$ cat config.mk
export PLATFORM = asap7
export DESIGN_NAME = dlfloat_round_pipe
export DESIGN_NICKNAME = d
export VERILOG_FILES = /design/src/rtl/dlfloat_pkg.sv /design/src/rtl/dlfloat_round_core.sv /design/src/rtl/dlfloat_round_pipe.sv
export SDC_FILE = /design/constraint.sdc
export NUM_CORES = 1
export LEC_CHECK = 0
export BUFFER_PORTS_ARGS = -buffer_cell BUFx2_ASAP7_75t_R
export CORE_MARGIN = 1
export CORE_UTILIZATION = 59
export CORNER = TC
export CTS_BUF_LIST = BUFx4_ASAP7_75t_R
export DETAILED_ROUTE_END_ITERATION = 8
export PLACE_DENSITY = 0.8
export SLEW_MARGIN = 20
export SYNTH_ARGS = -nofsm -noshare
export SYNTH_HDL_FRONTEND = slang
export SYNTH_HIERARCHICAL = 1
export SYNTH_MINIMUM_KEEP_SIZE = 0
export SYNTH_SLANG_ARGS = --single-unit
$ cat constraint.sdc
# times in ps, capacitances in fF
create_clock -name clk -period 405 [get_ports clk]
set_input_delay 40.5 -clock clk [delete_from_list [all_inputs] [get_ports clk]]
set_output_delay 40.5 -clock clk [all_outputs]
set_load 1 [all_outputs]
$ cat src/rtl/dlfloat_pkg.sv
// Shared constants for the DLFloat datapath: rounding-mode encodings,
// exception-flag bit positions and the packed word width helper.
package dlfloat_pkg;

    localparam logic [2:0] RM_RNE = 3'b000;
    localparam logic [2:0] RM_RTZ = 3'b001;
    localparam logic [2:0] RM_RUP = 3'b010;
    localparam logic [2:0] RM_RDN = 3'b011;
    localparam logic [2:0] RM_RMM = 3'b100;

    localparam int FLG_INEXACT = 0;
    localparam int FLG_OVF     = 1;
    localparam int FLG_INVRM   = 2;
    localparam int FLG_NAN     = 3;

    function automatic int out_width(input int exp_w, input int man_w);
        return 1 + exp_w + man_w;
    endfunction

endpackage

$ cat src/rtl/dlfloat_round_core.sv
// Combinational rounding datapath: decodes guard/sticky, picks the increment
// for the rounding mode, adds it to {exp, mant} and saturates on overflow.
module dlfloat_round_core
    import dlfloat_pkg::*;
#(
    parameter int EXP_W = 6,
    parameter int MAN_W = 9,
    parameter int GRS_W = 4,
    localparam int OUT_W = out_width(EXP_W, MAN_W)
) (
    input  logic             sign_i,
    input  logic [EXP_W-1:0] exp_i,
    input  logic [MAN_W-1:0] man_i,
    input  logic [GRS_W-1:0] extra_i,
    input  logic [2:0]       rm_i,
    output logic [OUT_W-1:0] word_o,
    output logic [3:0]       flags_o
);

    localparam int EM_W = EXP_W + MAN_W;
    localparam logic [EM_W-1:0] MAX_FINITE = {{(EM_W-1){1'b1}}, 1'b0};

    logic            guard;
    logic            sticky;
    logic            lsb;
    logic            inc;
    logic            invalid_rm;
    logic            is_nan;
    logic            overflow;
    logic [EM_W-1:0] em;
    logic [EM_W:0]   sum;

    assign em = {exp_i, man_i};

    always_comb begin
        guard      = extra_i[GRS_W-1];
        sticky     = |extra_i[GRS_W-2:0];
        lsb        = man_i[0];
        inc        = 1'b0;
        invalid_rm = 1'b0;

        case (rm_i)
            RM_RNE: inc = guard & (sticky | lsb);
            RM_RTZ: inc = 1'b0;
            RM_RUP: inc = (guard | sticky) & ~sign_i;
            RM_RDN: inc = (guard | sticky) & sign_i;
            RM_RMM: inc = guard;
            default: begin
                inc        = guard & (sticky | lsb);
                invalid_rm = 1'b1;
            end
        endcase

        // A mantissa carry ripples naturally into the exponent field.
        sum      = {1'b0, em} + {{EM_W{1'b0}}, inc};
        is_nan   = &em;
        overflow = sum[EM_W] | (&sum[EM_W-1:0]);

        flags_o = '0;
        if (is_nan) begin
            word_o           = {sign_i, {EM_W{1'b1}}};
            flags_o[FLG_NAN] = 1'b1;
        end else if (overflow) begin
            word_o               = {sign_i, MAX_FINITE};
            flags_o[FLG_OVF]     = 1'b1;
            flags_o[FLG_INEXACT] = 1'b1;
            flags_o[FLG_INVRM]   = invalid_rm;
        end else begin
            word_o               = {sign_i, sum[EM_W-1:0]};
            flags_o[FLG_INEXACT] = guard | sticky;
            flags_o[FLG_INVRM]   = invalid_rm;
        end
    end

endmodule

$ cat src/rtl/dlfloat_round_pipe.sv
// Two-stage DLFloat rounding pipeline with valid/ready handshake and full
// backpressure: S1 captures the operand, S2 holds the rounded result.
module dlfloat_round_pipe
    import dlfloat_pkg::*;
#(
    parameter int EXP_W = 6,
    parameter int MAN_W = 9,
    parameter int GRS_W = 4,
    localparam int OUT_W = out_width(EXP_W, MAN_W)
) (
    input  logic                   clk,
    input  logic                   rst_n,
    input  logic                   in_valid,
    output logic                   in_ready,
    input  logic [OUT_W+GRS_W-1:0] in_data,
    input  logic [2:0]             in_rm,
    output logic                   out_valid,
    input  logic                   out_ready,
    output logic [OUT_W-1:0]       out_data,
    output logic [3:0]             out_flags
);

    localparam int IN_W = OUT_W + GRS_W;

    logic             s1_valid_q, s1_valid_d;
    logic [IN_W-1:0]  s1_data_q,  s1_data_d;
    logic [2:0]       s1_rm_q,    s1_rm_d;
    logic             s2_valid_q, s2_valid_d;
    logic [OUT_W-1:0] s2_data_q,  s2_data_d;
    logic [3:0]       s2_flags_q, s2_flags_d;

    logic             s2_advance;
    logic [OUT_W-1:0] core_word;
    logic [3:0]       core_flags;

    dlfloat_round_core #(
        .EXP_W (EXP_W),
        .MAN_W (MAN_W),
        .GRS_W (GRS_W)
    ) u_core (
        .sign_i  (s1_data_q[IN_W-1]),
        .exp_i   (s1_data_q[IN_W-2 -: EXP_W]),
        .man_i   (s1_data_q[GRS_W +: MAN_W]),
        .extra_i (s1_data_q[GRS_W-1:0]),
        .rm_i    (s1_rm_q),
        .word_o  (core_word),
        .flags_o (core_flags)
    );

    // S1 may refill whenever its word is leaving, so only a stalled output
    // with a full S1 blocks the input.
    assign s2_advance = ~s2_valid_q | out_ready;
    assign in_ready   = ~s1_valid_q | s2_advance;

    always_comb begin
        s1_valid_d = s1_valid_q;
        s1_data_d  = s1_data_q;
        s1_rm_d    = s1_rm_q;
        s2_valid_d = s2_valid_q;
        s2_data_d  = s2_data_q;
        s2_flags_d = s2_flags_q;

        if (in_ready) begin
            s1_valid_d = in_valid;
            if (in_valid) begin
                s1_data_d = in_data;
                s1_rm_d   = in_rm;
            end
        end

        if (s2_advance) begin
            s2_valid_d = s1_valid_q;
            if (s1_valid_q) begin
                s2_data_d  = core_word;
                s2_flags_d = core_flags;
            end
        end
    end

    always_ff @(posedge clk or negedge rst_n) begin
        if (!rst_n) begin
            s1_valid_q <= 1'b0;
            s1_data_q  <= '0;
            s1_rm_q    <= '0;
            s2_valid_q <= 1'b0;
            s2_data_q  <= '0;
            s2_flags_q <= '0;
        end else begin
            s1_valid_q <= s1_valid_d;
            s1_data_q  <= s1_data_d;
            s1_rm_q    <= s1_rm_d;
            s2_valid_q <= s2_valid_d;
            s2_data_q  <= s2_data_d;
            s2_flags_q <= s2_flags_d;
        end
    end

    assign out_valid = s2_valid_q;
    assign out_data  = s2_data_q;
    assign out_flags = s2_flags_q;

endmodule

Word level (Yosys, flattened, before mapping) --
Index checks and enable logic that the tools add are counted.
Word-level totals: word-level logic and storage cells 37, register bits 45, input bits 27
Cells by class: mux-type cells 8, reductions and logical operators 7, add/subtract/negate cells 1, eq/ne operators 4, bitwise operators 11
Operators with widths (number):
- 15-bit 2-to-1 mux | 2
- 15-bit AND reduction | 2
- 15-bit by 1-bit adder with 16-bit output | 1
- 3-bit by 2-bit == test with 1-bit output (second input constant) | 2
- 1-bit bitwise OR | 5
- 5-bit OR reduction | 1
- 1-bit 2-to-1 mux | 4
- 1-bit case mux with 4 select lines | 1
- 2-bit AND reduction | 2
- 1-bit AND | 3
- 3-bit by 1-bit == test with 1-bit output (second input constant) | 1
- 3-bit == test (second input constant) | 1
- 3-bit zero test | 1
- 3-bit 2-to-1 mux | 1
- 1-bit inverter | 3
- 3-bit OR reduction | 1

Longest topological paths before layout --
Gate-level depths: netlist of the first run.
depth after elaboration 9, depth in mapped cells 11, depth with buffers taken out 10

Modules after synthesis --
Netlist of the first run, hierarchy kept.
By module, submodules not included:
- dlfloat_round_pipe | area an instance 29.087 um^2, seq. area each 17.059 um^2, instances 1, cells each 194
- dlfloat_round_core | area an instance 9.302 um^2, seq. area each 0.000 um^2, instances 1, cells each 91

Worst setup path before layout of the first run --
No wires, ideal clock.
path type reg-to-reg, start register s1_data_q[4], end register s2_data_q[0] (netlist: out_data[0]), cell stages (with the launch flop) 12, data required time 396.6 ps, setup slack 26.2 ps, arrival 370.5 ps, library setup time 8.4 ps, cell sequence DFFASRHQNx1 -> INVx1 -> OR4x1 -> AO21x1 -> AO22x2 -> BUFx6f -> AND2x4 -> OR4x1 -> OR5x1 -> AO21x2 -> OR3x1 -> OA21x2
On the way: longest elaborated chain between the ends 8, elaborated cells on any way between the ends 9
Ends and longest elaborated chain:
- start: declaration | line dlfloat_round_pipe.sv:26 | logic [IN_W-1:0] s1_data_q, s1_data_d;
- start signal: assignment | line dlfloat_round_pipe.sv:90 | s1_data_q <= s1_data_d;
- 1-bit bitwise OR | line dlfloat_round_core.sv:43, dlfloat_round_core.sv:49
- 1-bit AND | line dlfloat_round_core.sv:43, dlfloat_round_core.sv:49
- 1-bit case mux with 4 select lines | line dlfloat_round_core.sv:42 | case (rm_i)
- 15-bit by 1-bit adder with 16-bit output | line dlfloat_round_core.sv:55 | sum = {1'b0, em} + {{EM_W{1'b0}}, inc};
- 15-bit AND reduction | line dlfloat_round_core.sv:57 | overflow = sum[EM_W] | (&sum[EM_W-1:0]);
- 1-bit bitwise OR | line dlfloat_round_core.sv:57
- 15-bit 2-to-1 mux | line dlfloat_round_core.sv:63 | end else if (overflow) begin
- 15-bit 2-to-1 mux (*) | line dlfloat_round_core.sv:60 | if (is_nan) begin
- named net core_word[0] | line dlfloat_round_pipe.sv:33 | logic [OUT_W-1:0] core_word;
- end signal: assignment | line dlfloat_round_pipe.sv:93 | s2_data_q <= s2_data_d;
- end: declaration | line dlfloat_round_pipe.sv:29 | logic [OUT_W-1:0] s2_data_q, s2_data_d;
The timed path passes the listed nets; every way through them passes the cells marked *. A chain may end at the register's enable or synchronous reset.

Worst setup path in the final report of the first run --
start register s1_data_q[11], end register s2_data_q[0] (netlist: out_data[0])
On the way: longest elaborated chain between the ends 5, elaborated cells on any way between the ends 6
Ends and longest elaborated chain (line):
- 15-bit by 1-bit adder with 16-bit output | dlfloat_round_core.sv:55
- 15-bit AND reduction | dlfloat_round_core.sv:57
- 1-bit bitwise OR | dlfloat_round_core.sv:57
- 15-bit 2-to-1 mux | dlfloat_round_core.sv:63
- 15-bit 2-to-1 mux (*) | dlfloat_round_core.sv:60
- named net core_word[0] | dlfloat_round_pipe.sv:33
Marked as above.

==> results of run 1 <==
metal layers:
| metal | GRT usage, % | share of wire (%) | vias up |
|---|---|---|---|
| M7 | 0 | 0 | - |
| M6 | 0 | 0 | 0 |
| M5 | 2.87 | 3.3 | 0 |
| M4 | 3.16 | 11 | 24 |
| M3 | 14.4 | 46 | 130 |
| M2 | 18.7 | 39 | 1416 |
| M1 | - | - | 1078 |
metrics by stage:
step	setup WS (ps)	util, %	instance area, um^2	hold WS (ps)
after detailed placement	21.4	71.1	44.5	65.0
after global placement	26.7	71.1	44.5	64.8
after CTS	17.3	72.2	45.2	0.154
after floorplan	26.2	-	40.3	19.3
final	16.5	73.6	46.0	0.344
after global routing	7.88	73.6	46.0	0.0176
sequential cells by signal, indices dropped and copies added (netlist names):
signal      flops
s1_rm_q         3
out_flags       4
out_valid       1
out_data       16
s1_valid_q      1
s1_data_q      20
report_power, final:
group	leakage, nW	internal [mW]	switching (mW)	total [mW]
Clock	0.767	0.0275	0.0390	0.0664
Combinational	20.5	0.0645	0.0642	0.129
Sequential	8.03	0.140	0.0104	0.150
Total	29.3	0.231	0.114	0.345
critical path: stages (launching register included):
cell and delay, ps:
DFFASRHQNx1 67, INVx1 27, AND2x2 35, AND5x1 48
AND4x1 40, NAND3x1 14, AO22x2 27, OR5x1 52
AO21x2 27, OR3x1 28, OA21x2 18
cell type report:
type / instances / area share [%]
inverters: 54 / 5.13
multi-input cells: 170 / 37.3
tie cells: 45 / 4.27
clock buffers: 6 / 1.33
well taps: 58 / 3.67
repair buffers: 68 / 11.1
flip-flops and latches: 45 / 37.0
clock inverters: 1 / 0.127
synth_stat cells, drive strengths merged (3+ instances only):
cell | number | area, um^2
NOR2 | 30 | 2.62
OR3 | 23 | 2.01
AND5 | 3 | 0.350
OA21 | 21 | 2.14
INV | 54 | 2.36
DFFASRHQN | 45 | 17.1
AO21 | 29 | 2.70
AND2 | 11 | 1.02
OAI21 | 5 | 0.583
BUF | 15 | 1.76
NAND3 | 4 | 0.642
AO22 | 3 | 0.423
XNOR2 | 7 | 1.12
NAND2 | 12 | 1.05
AND3 | 7 | 0.612
AND4 | 4 | 0.423
OR4 | 4 | 0.423
cells by family after synthesis:
kind of cell / Yosys count
buffers and inverters: 69
other: 1
XOR/XNOR: 7
flip-flops: 45
AND/OR/NAND/NOR: 100
AO/OA/AOI/OAI: 63
final timing paths:
check,startpoint,to,slack [ps]
setup / recovery,s1_data_q[11],out_data[0],17
hold / removal,in_valid,s1_valid_q,0.3
setup reg to reg,s1_data_q[11],out_data[0],17
hold reg to reg,out_data[11],out_data[11],71
max in group asynchronous,rst_n,out_data[13],346
min in group asynchronous,rst_n,s1_data_q[12],11
==> flow_summary_export.csv, run 1 <==
group,metric,value,unit
timing,max-slew-margin-rel,38.6,%
timing,hold_viol_final,0,
clock_network,insertion_delay,57,ps
synth,async_flop_share,100,%
clock_network,cts_resized,0,
finish,diodes,0,
critical_path,cp.required,456,ps
hold_path,hp-class,"in2reg",
clock_network,cts.sinks,45,
grt,grt_pass1_wl,1040,um
synth,synth_xor_area_share,2.92,%
synth,yosys_warnings,33,
routing,drt-initial-drc-count,49,
timing,rsz0062_at_grt,"no",
synth,yosysSeqAreaShare,44.4,%
synth,synth-compound-area-share,17.4,%
routing,drt_pass1_iterations,4,
placed_design,numPortBuffers,48,
timing,fin_crit_sh,95.9,%
finish,regArea,17.1,um^2
floorplan,row_count,29,
routing,wl,607,um
floorplan,core-area,62.6,um^2
synth,synth_comb_area_leader,"simple AND/OR/NAND/NOR gates",
timing,setup_viol,0,
critical_path,crit_type,"reg2reg",
placed_design,dpl.hpwl,476,um
finish,fill_cells,351,
synth,synth.ff_latch_count,45,
synth,synth_cells,285,
critical_path,r2r_cells,10,
routing,dr_total_vias,2648,
pwr,totalPowerFinal,0.345,mW
critical_path,cp.arrival,440,ps
timing,final_max_slew_viol_count,0,
flow_run,drv_cap,0,
routing,via_per_inst,5.92,
floorplan,die_w,10.1,um
clock_network,path_clk_slew,24,ps
critical_path,worstPathMaxFanout,5,
grt,grt_pass1_vias,2416,
clock_network,ctsHtreeMaxLevel,2,
routing,ant_nets,0,
synth,yosysUniqueCellTypes,33,
placed_design,place_inst,428,
clock_network,clockBufferDepth,2,
routing,wire_per_inst,1.36,um
routing,dr_wl_m4,66,um
pwr,peakVddDrop,0.00164,V
finish,mostFrequentLayoutCell,"BUFx2",
timing,finClkSkew,3.94,ps
grt,grt_overflow,0,
floorplan,die_y,10.1,um
finish,most-common-layout-cells,"60 x BUFx2, 54 x INVx1, 45 x DFFASRHQNx1, 45 x TIEHIx1, 30 x NOR2x1",
pwr,p_leak,29.3,nW
critical_path,cp-start-kind,"register",
pwr,cellPowerDensity,7500,nW/um^2
synth,synth_area,38.4,um^2
floorplan,start_util,61.3,%
floorplan,boundaryPins,49,
clock_network,cts_hold_buffers,0,
timing,tightest_slew,196,ps
timing,setup-tns-final,0,ps
finish,drive_gt1_share,34.2,%
floorplan,die_area,101,um^2
finish,fin_nets,416,
synth,synth_adder_area_share,0,%
finish,multi_input_area,17.2,um^2
clock_network,numCtsBuffers,5,
synth,synthFlopType,"DFFASRHQNx1",
routing,drc,0,
finish,syn2layout_area_growth,19.9,%
hold_path,holdPathStages,2,
timing,post-route-min-period,388,ps
grt,grt.total_usage,7.90,%
critical_path,crit_path_end_kind,"register",
synth,syn_avg_cell_area,0.135,um^2
timing,fmax,2570,MHz
clock_network,clockRootBuffer,"BUFx4",
clock_network,cts_setup_buffers,0,
finish,stdcell_count,447,
routing,wl_m3,280,um
grt,grt_max_degree,46,
clock_network,cts_tree,"done",
run_status,outcome,"complete, no violations",
routing,wl_m2,239,um
synth,yosys.area_share.simple,24.4,%
placed_design,globalplace.congestion,0.526,
(Power assumes the default switching activity.)
==> run 2: changes to the inputs <==
==> constraint.sdc (replaced) <==
# times in ps, capacitances in fF
create_clock -name clk -period 360 [get_ports clk]
set_input_delay 36 -clock clk [delete_from_list [all_inputs] [get_ports clk]]
set_output_delay 36 -clock clk [all_outputs]
set_load 1 [all_outputs]
==> run 2 against run 1 <==
  * The flow now finishes with violations (setup timing)
  * Hold slack gained 8.0 ps
  * Cell count increased by 12%
  * Via count increased by 12%
  * Combinational power is 36% higher
  * Clock power rose by 17%
  * Register-to-register slack got worse by 26 ps
  * Core utilization grew 8.2 points
  * Sequential share of layout area decreased by 3.7 points
  * Cell area rose by 11%
  * Setup slack got worse by 26 ps
  * Clock skew rose by 0.096 ps
  * Total power grew 23%
  * Critical endpoint unchanged
  * Largest power group is now combinational cells
==> flow_summary_export.csv, run 2 (synthesis results as in run 1) <==
group,metric,value,unit
pwr,peakVddDrop,0.00217,V
pwr,combPwrFrac,41.7,%
pwr,p_sw,0.139,mW
clock_network,cts.sinks,45,
finish,mostFrequentLayoutCell,"BUFx2",
placed_design,globalplace.congestion,0.539,
clock_network,insertion_delay,58,ps
finish,fin_util,81.8,%
critical_path,r2r_setup_slack,-10,ps
critical_path,r2r_cells,11,
floorplan,start_util,61.3,%
finish,regMostFlops,"s1_data_q",
critical_path,cp-start-kind,"register",
hold_path,hp-class,"in2async",
finish,most-common-layout-cells,"72 x BUFx2, 52 x INVx1, 45 x DFFASRHQNx1, 45 x TIEHIx1, 44 x BUFx3",
placed_design,dp_slack,-10.8,ps
routing,wl,710,um
clock_network,clockRootBuffer,"BUFx4",
timing,tightest_slew,194,ps
critical_path,r2r-end,"out_data[0]",
timing,max-slew-margin-rel,39.5,%
timing,rsz0062_at_grt,"yes",
floorplan,row_count,29,
floorplan,die_w,10.1,um
critical_path,worstPathMaxFanout,5,
routing,drc,0,
clock_network,clockBufferDepth,2,
pwr,p_seq_share,39.9,%
grt,grt.total_usage,8.97,%
placed_design,numPortBuffers,48,
clock_network,cts_tree,"done",
routing,dr_wl_m4,64,um
routing,drt_pass1_iterations,3,
timing,hold_viol_final,0,
finish,syn2layout_area_growth,33.3,%
pwr,cellPowerDensity,8260,nW/um^2
pwr,p_leak,36.5,nW
routing,drt-initial-drc-count,46,
finish,drive_gt1_share,43.6,%
grt,grt_max_degree,46,
routing,via_per_inst,5.91,
timing,setup_slack,-9.65,ps
clock_network,numCtsBuffers,5,
grt,grt_overflow,0,
floorplan,core-area,62.6,um^2
routing,ant_nets,0,
clock_network,ctsHtreeMaxLevel,2,
placed_design,place_inst,464,
clock_network,path_clk_slew,26,ps
timing,fin_crit_sh,103,%
timing,finClkSkew,4.03,ps
flow_run,drv_cap,0,
pwr,switching_share,32.9,%
finish,largest_register_ffs,20,
timing,holdWs,8.31,ps
placed_design,dpl_cell_area,47.9,um^2
timing,post-route-min-period,370,ps
pwr,pwr-share-clk,18.4,%
critical_path,cp.arrival,421,ps
routing,dr_total_vias,2962,
pwr,p_int,0.284,mW
floorplan,die_area,101,um^2
timing,setup_viol,1,
critical_path,crit_type,"reg2reg",
floorplan,die_y,10.1,um
routing,wl_m3,381,um
floorplan,boundaryPins,49,
placed_design,dpl.hpwl,528,um
grt,grt_pass1_wl,1200,um
run_status,violations,"setup timing",
critical_path,worstReg2RegStart,"s1_rm_q[0]",
grt,grt_pass1_vias,2811,
timing,final_max_slew_viol_count,0,
finish,diodes,0,
run_status,outcome,"complete, but fails checks",
critical_path,cp.required,412,ps
routing,wl_m2,244,um
critical_path,crit_path_end_kind,"register",
finish,fin_nets,469,
finish,stdcell_count,501,
finish,fin_area,51.2,um^2
routing,wire_per_inst,1.42,um
timing,fmax,2710,MHz
-- run 2: layer usage --
layer / GRT usage (%) / vias to the layer above / share of wire (%)
M7: 0 / - / 0
M6: 0 / 0 / 0
M5: 2.24 / 0 / 2.8
M4: 3.04 / 32 / 9.0
M3: 20.3 / 176 / 54
M2: 17.8 / 1566 / 34
M1: - / 1188 / -
-- run 2: area by class of cell --
type | instances | area [um^2]
multi-input cells | 171 | 17.7
tie cells | 45 | 1.97
repair buffers | 120 | 9.68
fillers | 309 | 11.4
clock buffers | 6 | 0.612
flip-flops and latches | 45 | 17.1
inverters | 54 | 2.39
clock inverters | 2 | 0.117
well taps | 58 | 1.69
-- run 2: through the flow --
step	power, mW	setup TNS (ps)
4_1_cts	0.422	-5.27
6_report	0.423	-9.65
3_3_place_gp	0.336	-5.85
2_1_floorplan	0.287	-10.9
3_5_place_dp	0.339	-17.9
5_1_grt	0.438	-23.0
-- run 2: worst max path at each step --
| stage | to | from |
|---|---|---|
| 2_1_floorplan | out_data[0] | s1_data_q[4] |
| 3_3_place_gp | out_data[0] | s1_rm_q[0] |
| 3_5_place_dp | out_data[0] | s1_rm_q[0] |
| 4_1_cts | out_data[0] | s1_rm_q[0] |
| 5_1_grt | out_data[0] | s1_rm_q[0] |
| 6_report | out_data[0] | s1_rm_q[0] |
-- run 2: power groups by stage --
stage	sequential [mW]	clock, mW	combinational (mW)
finish	0.169	0.0779	0.176
CTS	0.169	0.0779	0.175
floorplan	0.172	0	0.116
global route	0.170	0.0826	0.185
global placement	0.172	0	0.164
detailed placement	0.173	0	0.166
-- run 2: worst max-delay path, cell delays in order, from the launching register on --
cell and delay (ps):
DFFASRHQNx1 66, INVx2 14, XNOR2x2 30, AND3x2 33, AO22x2 32, BUFx3 24
NAND3x1 12, AO22x2 27, OR5x1 52, AO21x2 28, OR3x1 26, OA21x2 18
-- run 2: repair_timing --
action | CTS | global route
endpoints found under the setup margin | 4 | 4
endpoints found under the hold margin | 23 | 1
resized for setup | 3 | 4
hold buffers | 23 | 1
setup buffers | 4 | 0
cloned | 1 | 0
pin swaps | 8 | 2
==> run 3: changes to the inputs <==
--- a/config.mk
+++ b/config.mk
@@ -5,13 +5,15 @@
 export SDC_FILE = /design/constraint.sdc
 export NUM_CORES = 1
 export LEC_CHECK = 0
+export ABC_AREA = 1
 export BUFFER_PORTS_ARGS = -buffer_cell BUFx2_ASAP7_75t_R
 export CORE_MARGIN = 1
-export CORE_UTILIZATION = 59
+export CORE_UTILIZATION = 60
 export CORNER = TC
 export CTS_BUF_LIST = BUFx4_ASAP7_75t_R
 export DETAILED_ROUTE_END_ITERATION = 8
 export PLACE_DENSITY = 0.8
+export RECOVER_POWER = 50
 export SLEW_MARGIN = 20
 export SYNTH_ARGS = -nofsm -noshare
 export SYNTH_HDL_FRONTEND = slang
==> run 3 against run 2 <==
  * The flow still finishes with violations (setup timing)
  * Cell area rose by 13%
  * Core utilization fell by 1.5 points
  * Sequential power fell by 4%
  * Maximum frequency fell by 0.48%
  * Wire length rose by 8.2%
  * First-iteration DRC count rose by 50%
  * Global-route usage fell by 0.12 points
  * Via count rose by 7.9%
==> flow_summary_export.csv, run 3 <==
group,metric,value,unit
run_status,outcome,"complete, but fails checks",
run_status,violations,"setup timing",
routing,drt-initial-drc-count,69,
timing,final_max_slew_viol_count,0,
finish,regMostFlops,"s1_data_q",
critical_path,crit_chain,"INVx1 -> NOR2x1 -> NAND3x1 -> OAI21x1 -> AOI21x1 -> XNOR2x2 -> NOR2x1 -> OAI21x1 -> NOR2x1 -> AOI21x1 -> BUFx6f -> NAND2x2 -> NAND2x1 -> OAI21x1",
floorplan,die_w,10.7,um
floorplan,die_y,10.7,um
timing,post-route-min-period,371,ps
routing,drc,0,
clock_network,ctsHtreeMaxLevel,2,
hold_path,hp-class,"in2reg",
routing,via_per_inst,5.63,
finish,syn2layout_area_growth,27.4,%
floorplan,start_util,63.0,%
routing,wire_per_inst,1.35,um
clock_network,cts_tree,"done",
synth,yosys.area.top_type,"DFFASRHQNx1",
routing,dr_total_vias,3196,
timing,tightest_slew,207,ps
clock_network,cts.sinks,45,
synth,synth_top_area_share,37.4,%
synth,yosysUniqueCellTypes,27,
finish,most-common-layout-cells,"80 x NAND2x1, 73 x BUFx2, 60 x INVx1",
pwr,p_leak,39.7,nW
grt,grt_max_degree,46,
timing,rsz0062_at_grt,"yes",
finish,diodes,0,
finish,largest_register_ffs,20,
clock_network,numCtsBuffers,5,
pwr,peakVddDrop,0.00245,V
floorplan,core-area,72.3,um^2
synth,synthFlopType,"DFFASRHQNx1",
critical_path,cp_num_buf_inv,2,
critical_path,critical_path.top_delay_family,"compound AO/OA/AOI/OAI gates",
flow_run,drv_cap,0,
clock_network,clockRootBuffer,"BUFx4",
critical_path,cp.arrival,409,ps
clock_network,insertion_delay,59,ps
timing,max-slew-margin-rel,35.4,%
synth,synthTopCellsByArea,"DFFASRHQNx1 37%, NAND2x1 15%, OAI21x1 12%, NAND2x2 6.7%, INVx1 6.0%",
timing,finClkSkew,4.83,ps
critical_path,max_stage_delay,59,ps
synth,yosys_warnings,33,
placed_design,dpl_cell_area,55.2,um^2
timing,holdWs,6.49,ps
grt,grt_pass1_wl,1320,um
timing,setup_viol,11,
critical_path,crit_path_end_kind,"register",
critical_path,cp-start-kind,"register",
placed_design,numPortBuffers,48,
routing,ant_nets,0,
floorplan,die_area,115,um^2
synth,synth.ff_latch_count,45,
synth,synth_area,45.6,um^2
synth,syn_avg_cell_area,0.131,um^2
placed_design,globalplace.congestion,0.550,
critical_path,cp.required,398,ps
critical_path,r2r_setup_slack,-11,ps
critical_path,worstPathMaxFanout,8,
synth,synth_cells,348,
finish,fin_area,58.1,um^2
grt,grt_overflow,0,
synth,yosysSeqAreaShare,37.4,%
finish,mostFrequentLayoutCell,"NAND2x1",
floorplan,row_count,31,
clock_network,path_clk_slew,27,ps
clock_network,clockBufferDepth,2,
synth,synth.most_common_cell,"NAND2x1",
routing,drt_pass1_iterations,2,
grt,grt_pass1_vias,3162,
pwr,cellPowerDensity,7370,nW/um^2
timing,setup_slack,-11.4,ps
timing,hold_viol_final,0,
critical_path,cp_slowest_cell,"DFFASRHQNx1",
timing,fmax,2690,MHz
floorplan,boundaryPins,49,
synth,synthTopCellsByCount,"80 x NAND2x1, 63 x INVx1, 48 x OAI21x1",
critical_path,crit_type,"reg2reg",
finish,fin_nets,532,
synth,async_flop_share,100,%
routing,wl,768,um
placed_design,dpl.hpwl,615,um
finish,drive_gt1_share,35.8,%
timing,fin_crit_sh,103,%
grt,grt.total_usage,8.85,%
[run 3: cell families (layout without fill, tap and decap cells)]
logic type	after synthesis	count (layout)	share of synthesized area, %
simple gates	140	140	31.3
buf+inv	86	200	10.6
compound gates	63	63	16.0
flops	45	45	37.4
xor+xnor	13	13	4.61
other cells	1	45	0.0960
[run 3: area by class of cell]
type | count | area, um^2
Multi-Input combinational cell | 216 | 23.6
Sequential cell | 45 | 17.1
Fill cell | 381 | 14.2
Timing Repair Buffer | 120 | 9.55
Inverter | 72 | 3.37
Tie cell | 45 | 1.97
Tap cell | 62 | 1.81
Clock buffer | 5 | 0.510
Clock inverter | 3 | 0.175
[run 3: routing by layer]
layer  wire length, um  track usage (%)
M7                   0                0
M6                   0                0
M5                  20             2.03
M4                  52             2.85
M3                 415             19.8
M2                 279             18.0
[run 3: worst min-delay path, stage by stage]
cell and delay, ps:
BUFx2 13, BUFx2 22, OAI21x1 10
[run 3: worst paths after layout]
kind                              startpoint       endpoint  cells after the start
worst min register to register  out_data[12]   out_data[12]                      1
worst max register to register  s1_data_q[0]    out_data[9]                     14
worst min-delay path               out_ready      out_valid                      3
worst max-delay path            s1_data_q[0]    out_data[9]                     14
max in group asynchronous              rst_n   out_flags[1]                      1
min in group asynchronous              rst_n  s1_data_q[12]                      1
[run 3: what timing repair did]
item                                   CTS  global route
endpoints found under the hold margin   25             0
resized for setup                        1             0
setup endpoints to repair               11            12
cloned                                   0             0
pin swaps                                1             1
setup buffers                            2             2
hold buffers                            25             0
[run 3: metrics by stage]
step	TNS [ps]	power, mW	setup WS [ps]	utilization, %	instances
floorplan	-117	0.293	-12.4	-	392
global placement	-73.5	0.346	-8.58	76.4	531
detailed placement	-133	0.349	-14.5	76.4	531
CTS	-75.0	0.428	-9.83	80.1	566
global route	-237	0.443	-24.6	80.3	568
finish	-87.4	0.428	-11.4	80.3	568
[run 3: where the power goes]
part	internal [mW]	total [mW]	switching [mW]
logic	0.0842	0.189	0.104
clock network	0.0275	0.0763	0.0488
registers	0.148	0.163	0.0147
